### config.mk
export PLATFORM = ihp-sg13g2
export DESIGN_NAME = bpu_btb
export DESIGN_NICKNAME = d
export VERILOG_FILES = /design/src/rtl/bpu_btb.sv
export SDC_FILE = /design/constraint.sdc
export NUM_CORES = 2
export LEC_CHECK = 0
export BUFFER_PORTS_ARGS = -buffer_cell sg13g2_buf_4
export CORE_MARGIN = 25
export CORE_UTILIZATION = 56
export CTS_CLUSTER_DIAMETER = 120
export DETAILED_ROUTE_END_ITERATION = 6
export GPL_TIMING_DRIVEN = 0
export HOLD_SLACK_MARGIN = 0.02
export PLACE_DENSITY = 0.75
export SLEW_MARGIN = 20
export SYNTH_ARGS = -nofsm -noshare
export SYNTH_HDL_FRONTEND = slang
export SYNTH_SLANG_ARGS = --single-unit
### constraint.sdc
create_clock -name clock -period 36.5 [get_ports clock]
set_input_delay 1.825 -clock clock [delete_from_list [all_inputs] [get_ports clock]]
set_output_delay 1.825 -clock clock [all_outputs]
set_load 0.01 [all_outputs]
### src/rtl/bpu_btb.sv
// Direct-mapped branch target buffer with per-entry saturating direction counters.
// Optional performance counters are built only when BPU_PERF_EN is defined.
module bpu_btb #(
    parameter int PC_W    = 64,
    parameter int ENTRIES = 16,
    parameter int TAG_W   = 8,
    parameter int CNT_W   = 2,
    parameter int PERF_W  = 32
) (
    input  logic              clock,
    input  logic              reset,
    input  logic [PC_W-1:0]   lk_pc,
    output logic              pre_jump,
    output logic [PC_W-1:0]   pre_branch,
    input  logic              upd_valid,
    input  logic [PC_W-1:0]   upd_pc,
    input  logic              upd_taken,
    input  logic [PC_W-1:0]   upd_target,
    input  logic [1:0]        upd_jumptype,
    input  logic              upd_mispredict,
    input  logic              flush,
    output logic [PERF_W-1:0] perf_total,
    output logic [PERF_W-1:0] perf_correct
);

    localparam int IDX_W = $clog2(ENTRIES);
    localparam logic [CNT_W-1:0] CNT_MAX  = {CNT_W{1'b1}};
    localparam logic [CNT_W-1:0] CNT_WEAK = ~(CNT_MAX >> 1);

    logic [ENTRIES-1:0]            valid_all;
    logic [ENTRIES-1:0][TAG_W-1:0] tag_all;
    logic [ENTRIES-1:0][PC_W-1:0]  target_all;
    logic [ENTRIES-1:0][CNT_W-1:0] cnt_all;

    logic [IDX_W-1:0] lk_idx;
    logic [TAG_W-1:0] lk_tag;
    logic             lk_hit;

    logic [IDX_W-1:0] upd_idx;
    logic [TAG_W-1:0] upd_tag;
    logic             upd_hit;
    logic             upd_cond;
    logic             upd_wr;
    logic [CNT_W-1:0] cnt_cur;
    logic [CNT_W-1:0] cnt_next;
    logic [PC_W-1:0]  target_next;

    // Only the index/tag slices of the PCs are consumed.
    logic pc_unused;
    assign pc_unused = ^{lk_pc, upd_pc};

    assign lk_idx = lk_pc[IDX_W+1:2];
    assign lk_tag = lk_pc[TAG_W+IDX_W+1:IDX_W+2];
    assign lk_hit = valid_all[lk_idx] && (tag_all[lk_idx] == lk_tag);

    assign pre_jump   = lk_hit & cnt_all[lk_idx][CNT_W-1];
    assign pre_branch = pre_jump ? target_all[lk_idx] : '0;

    assign upd_idx  = upd_pc[IDX_W+1:2];
    assign upd_tag  = upd_pc[TAG_W+IDX_W+1:IDX_W+2];
    assign upd_hit  = valid_all[upd_idx] && (tag_all[upd_idx] == upd_tag);
    assign upd_cond = upd_valid && (upd_jumptype != 2'b00);
    assign cnt_cur  = cnt_all[upd_idx];

    always_comb begin
        upd_wr      = 1'b0;
        cnt_next    = cnt_cur;
        target_next = target_all[upd_idx];
        if (upd_cond && !flush) begin
            if (upd_hit) begin
                upd_wr = 1'b1;
                if (upd_jumptype == 2'b01) begin
                    if (upd_taken) begin
                        target_next = upd_target;
                        if (cnt_cur != CNT_MAX)
                            cnt_next = cnt_cur + CNT_W'(1);
                    end else if (cnt_cur != '0) begin
                        cnt_next = cnt_cur - CNT_W'(1);
                    end
                end else begin
                    cnt_next    = CNT_MAX;
                    target_next = upd_target;
                end
            end else if (upd_taken) begin
                // Allocation overwrites whatever lives at this index.
                upd_wr      = 1'b1;
                target_next = upd_target;
                cnt_next    = (upd_jumptype == 2'b01) ? CNT_WEAK : CNT_MAX;
            end
        end
    end

    generate
        for (genvar gi = 0; gi < ENTRIES; gi++) begin : g_entry
            logic             valid_reg;
            logic [TAG_W-1:0] tag_reg;
            logic [PC_W-1:0]  target_reg;
            logic [CNT_W-1:0] cnt_reg;

            always_ff @(posedge clock or posedge reset) begin
                if (reset) begin
                    valid_reg  <= 1'b0;
                    tag_reg    <= '0;
                    target_reg <= '0;
                    cnt_reg    <= '0;
                end else if (flush) begin
                    valid_reg <= 1'b0;
                end else if (upd_wr && (upd_idx == IDX_W'(gi))) begin
                    valid_reg  <= 1'b1;
                    tag_reg    <= upd_tag;
                    target_reg <= target_next;
                    cnt_reg    <= cnt_next;
                end
            end

            assign valid_all[gi]  = valid_reg;
            assign tag_all[gi]    = tag_reg;
            assign target_all[gi] = target_reg;
            assign cnt_all[gi]    = cnt_reg;
        end
    endgenerate

`ifdef BPU_PERF_EN
    logic [PERF_W-1:0] perf_total_reg;
    logic [PERF_W-1:0] perf_correct_reg;
    logic              count_en;

    assign count_en = upd_cond && !flush;

    // Both counters saturate; flush leaves them alone.
    always_ff @(posedge clock or posedge reset) begin
        if (reset) begin
            perf_total_reg   <= '0;
            perf_correct_reg <= '0;
        end else if (count_en) begin
            if (perf_total_reg != {PERF_W{1'b1}})
                perf_total_reg <= perf_total_reg + PERF_W'(1);
            if (!upd_mispredict && (perf_correct_reg != {PERF_W{1'b1}}))
                perf_correct_reg <= perf_correct_reg + PERF_W'(1);
        end
    end

    assign perf_total   = perf_total_reg;
    assign perf_correct = perf_correct_reg;
`else
    logic perf_unused;
    assign perf_unused  = upd_mispredict;
    assign perf_total   = '0;
    assign perf_correct = '0;
`endif

endmodule

# Yosys cells after proc, flatten, opt, wreduce, memory -nomap -nowiden
# Index checks and enable logic that the tools add are counted.
# op_classes
n_reduce_logical	56
n_eq_ne	19
muxes	64
addsub	2
bitwise_logic	2
n_lt_le_gt_ge	2
div_mod_pow	0
shifts	0
multipliers	0
# ops
cell	n
$bmux W64 S4	2
$mux W64	7
$bmux W8 S4	2
$mux W1	38
$reduce_bool A2 Y1	18
$eq A4 B4 Y1 const B	8
$reduce_and A2 Y1	16
$logic_and A1 B1 Y1	20
$mux W2	9
$bmux W2 S4	2
$eq A4 B3 Y1 const B	4
$eq A8 B8 Y1	2
$mux W8	2
$lt A4 B5 Y1 const B	2
$bmux W1 S4	2
$eq A4 B2 Y1 const B	2
$eq A4 B1 Y1 const B	1
$logic_not A4 Y1	1
$add A2 B1 Y2 const B	1
$eq A2 B1 Y1 const B	1
$ne A2 B2 Y1 const B	1
$sub A2 B1 Y2 const B	1
$and A1 B1 Y1	1
$logic_not A1 Y1	1
$not A1 Y1	1
# word_totals
latch_bits	0
output_inout_bits	129
register_bits	1200
rom_bits	0
ramBits	0
memories	0
input_bits	200
word_cells	209

# Logic depth before layout (Yosys ltp)
# logic_depth
word_depth	9
mapped_depth	18
mapped_depth_nobuf	9

# Worst setup path after synthesis
# OpenSTA, ideal clock, no wires.
# synth_timing
path_kind	input-to-output
startpoint	in lk_pc[2]
endpoint	out pre_branch[21]
slack_ns	31.262
n_path_buf	5
t_arrival_ns	3.413
t_required_ns	34.675
stages	8
path_cell_list	buf_2 > buf_2 > buf_2 > buf_2 > buf_1 > mux4_1 > mux4_1 > nor2b_1
# synth_between
elab_chain_cells	6
elab_cells_between_ends	12
classes_between	eq/ne (1); mux (9); bitwise (1); reduce/logical (1)
# synth_lines
item	line	source
start, declared	12	input logic [PC_W-1:0] lk_pc,
$bmux W8 S4	54	assign lk_hit = valid_all[lk_idx] && (tag_all[lk_idx] == lk_tag);
$mux W8 (implied by the code)	54	
$eq A8 B8 Y1	54	
$logic_and A1 B1 Y1	54	
$and A1 B1 Y1	56	assign pre_jump = lk_hit & cnt_all[lk_idx][CNT_W-1];
$mux W64 *	57	assign pre_branch = pre_jump ? target_all[lk_idx] : '0;
end, declared	14	output logic [PC_W-1:0] pre_branch,
# Mark *: on every way between the ends. The rest lies on a longest branch, timed or not. The select of a mux whose other input is x is not followed.

# Worst setup path in the final report
# layout_timing
startpoint	in lk_pc[2]
endpoint	out pre_branch[61]
# The elaborated chain is that of the path after synthesis.

==> results.cfg <==
[detailed_routing]
avgViaCountPerCell = 8.29
vias = 42500
wl_metal4_um = 14600
drt_wl_total_um = 305000
wl_metal2_um = 148000
antenna_left = 0
dr.pass1.iters = 5
drtIter0Drc = 3202
wl_per_cell_um = 59.5
drc_errors = 0
wl_metal3_um = 142000

[synth]
synth_top_area_share_pct = 49.0
syn-instance-count = 4109
ys.flop_type = dfrbpq_1
synth.area.top_cells = dfrbpq_1, mux4_1, mux2_1
synth-seq-cells = 1200
ys_warn_count = 1
yosysMostFrequentCell = mux2_1
yosysTopAreaCell = dfrbpq_1
synth.distinct_cells = 31
ys_seq_area_share_pct = 49.0
synthesis.area_mm2 = 0.120
synthTopCellsByCount = mux2_1, dfrbpq_1, mux4_1
synth.avg_cell_area_um2 = 29.2

[sta]
finalSetupViolCount = 0
max_freq_ghz = 0.131
period_minus_slack_ps = 7620
drv_slew = 0
fin_skew_ps = 13.6
drv_fanout = 1
finalHoldViolCount = 0
fin_crit_sh_pct = 20.9
rsz0062_at_grt = false
maxSlewHeadroom_pct = 73.0
tightest_slew_ps = 676
tns_ps = 0

[global_route]
antenna_found_initial = 0
grt_pass1_wl_um = 421000
grt_pass1_vias = 44400
grt_overflow_total = 0
grt_max_degree = 17
track_usage_pct = 14.5

[run]
maxCapViolations = 0

[worst_setup_path]
crit_slowest_cell = buf_1
cp.arrival_ps = 5800
cp_max_fo = 8
path_class = input port to output pin
critPathMaxStageDelay_ps = 420
crit_chain = buf_2 > buf_2 > buf_1 > buf_2 > buf_1 > mux4_1 > xor2_1 > nor4_1 > nand3_1 > buf_1 > buf_2 > buf_1 > buf_2 > buf_1 > nor2b_1 > buf_4
rr_worst_depth = 18
ff2ff_setup_slack_ps = 32980
crit_path_end_kind = output pin
r2r_end = g_entry[12].target_reg[38]
reg2reg_from = g_entry[11].tag_reg[2]
required_ps = 34670
cp-start-kind = input port

[placement]
hpwl_um = 225000
place_area_mm2 = 0.127
dp_cells = 4913
gp_congestion = 0.500
io_buffers = 141

[cts]
cts_tree = built
htree_num_levels = 5
worstSkewPairLatency_ps = 430
cts_buffer_depth = 4
cts_resized = 0
cts_hold_repair.buffers = 0
cts_buffers = 200
clkTransAtPathRegs_ps = 20
post_cts.repair.setup_buffers = 0
cts_root_buf = buf_16
clock_sinks = 1200

[final_layout]
fin_area_mm2 = 0.136
stdcell_count = 5126
area_growth_pct = 13.7
drive_gt1_share_pct = 13.5
fin_nets = 5315
largest_reg_flops = 1024
final_util_pct = 64.0

[worst_hold_path]
holdCritStartpoint = g_entry[14].cnt_reg[0]
hold_path_end = g_entry[14].cnt_reg[0]
whs_path_depth = 2
hold_path_class = flip-flop to flip-flop

[floorplan]
num_rows = 122
tap_cells = 0
die-area_mm2 = 0.263
die_w_um = 513
start_util_pct = 56.3
dieHeight_um = 513
io_pins = 329
coreArea_mm2 = 0.213

[pwr]
p_int_mw = 2.84
clockPowerShare_pct = 37.1
power.net_switching_uw = 560
switching_share_pct = 16.5
p_seq_share_pct = 54.8
power.leakage_nw = 5980
p_comb_share_pct = 8.0
max-vdd-ir-drop_mv = 0.616
power_mw = 3.40
power_density_mw_per_mm2 = 25.0

[outcome]
outcome = finished with violations
violations = max-fanout violations
cell families after synthesis:
group                     count (synthesis)  share of synthesized area, %
other                                     1                       0.00605
DFF                                    1200                          49.0
buffers and inverters                   600                          6.79
and+or+nand+nor                         227                          1.60
xor gates and xnor gates                 20                         0.242
AOI/OAI and AO/OA                       118                         0.935
muxes                                  1943                          41.4
metal layers:
metal	global-route usage [%]	share of wire [%]	vias to the layer above
Metal1	-	-	19400
Metal2	33.4	49	21600
Metal3	24.2	46	1423
Metal4	1.06	4.8	51
Metal5	0.0421	0.20	-
final cells by class:
type | instances | area (um2)
Fill cell | 9029 | 76800
Sequential cell | 1200 | 58800
Multi-Input combinational cell | 2308 | 53000
Clock buffer | 210 | 9530
Buffer | 572 | 7980
Timing Repair Buffer | 741 | 6400
Tie cell | 64 | 464
Inverter | 28 | 160
Clock inverter | 2 | 10.9
Antenna cell | 1 | 5.44
stage by stage:
stage / setup WS, ps / hold WS, ps
finish: 28880 / 287
global route: 28750 / 301
CTS: 28930 / 287
detailed placement: 28950 / 279
global placement: 6120 / 272
floorplan: 14390 / 262
worst max path at each step:
stage	to	startpoint	slack, ps
global route	pre_branch[61]	lk_pc[2]	28750
finish	pre_branch[61]	lk_pc[2]	28880
global placement	g_entry[1].target_reg[50]	reset	6120
CTS	pre_branch[61]	lk_pc[2]	28930
floorplan	g_entry[0].cnt_reg[0]	reset	14390
detailed placement	pre_branch[61]	lk_pc[2]	28950
cell usage in the layout (no fill, tap or decap), drive strengths merged:
master / Yosys / layout
buf: 572 / 1523
mux2: 1221 / 1221
dfrbpq: 1200 / 1200
mux4: 722 / 722
nor2b: 68 / 68
o21ai: 66 / 66
tielo: 1 / 64
nand2: 62 / 62
a21oi: 37 / 37
nor2: 32 / 32
inv: 28 / 30
nor3: 23 / 23
nand3: 16 / 16
a21o: 11 / 11
xor2: 10 / 10
xnor2: 10 / 10
or2: 9 / 9
nand2b: 7 / 7
nor4: 6 / 6
nand4: 3 / 3
a22oi: 3 / 3
antennanp: 0 / 1
and2: 1 / 1
a221oi: 1 / 1
critical path: cells and delay by family:
kind	cells	cell delay (ps)
buf+inv	11	2720
simple gates	3	800
mux	1	330
xor+xnor	1	110
power groups by stage:
stage | Sequential (mW) | Combinational, mW | Clock (mW)
floorplan | 1.99 | 0.199 | 0
global placement | 2.04 | 0.249 | 0
detailed placement | 1.88 | 0.268 | 0
CTS | 1.86 | 0.270 | 1.25
global route | 1.87 | 0.283 | 1.30
finish | 1.87 | 0.274 | 1.26
Power figures use the tool's default switching activity.
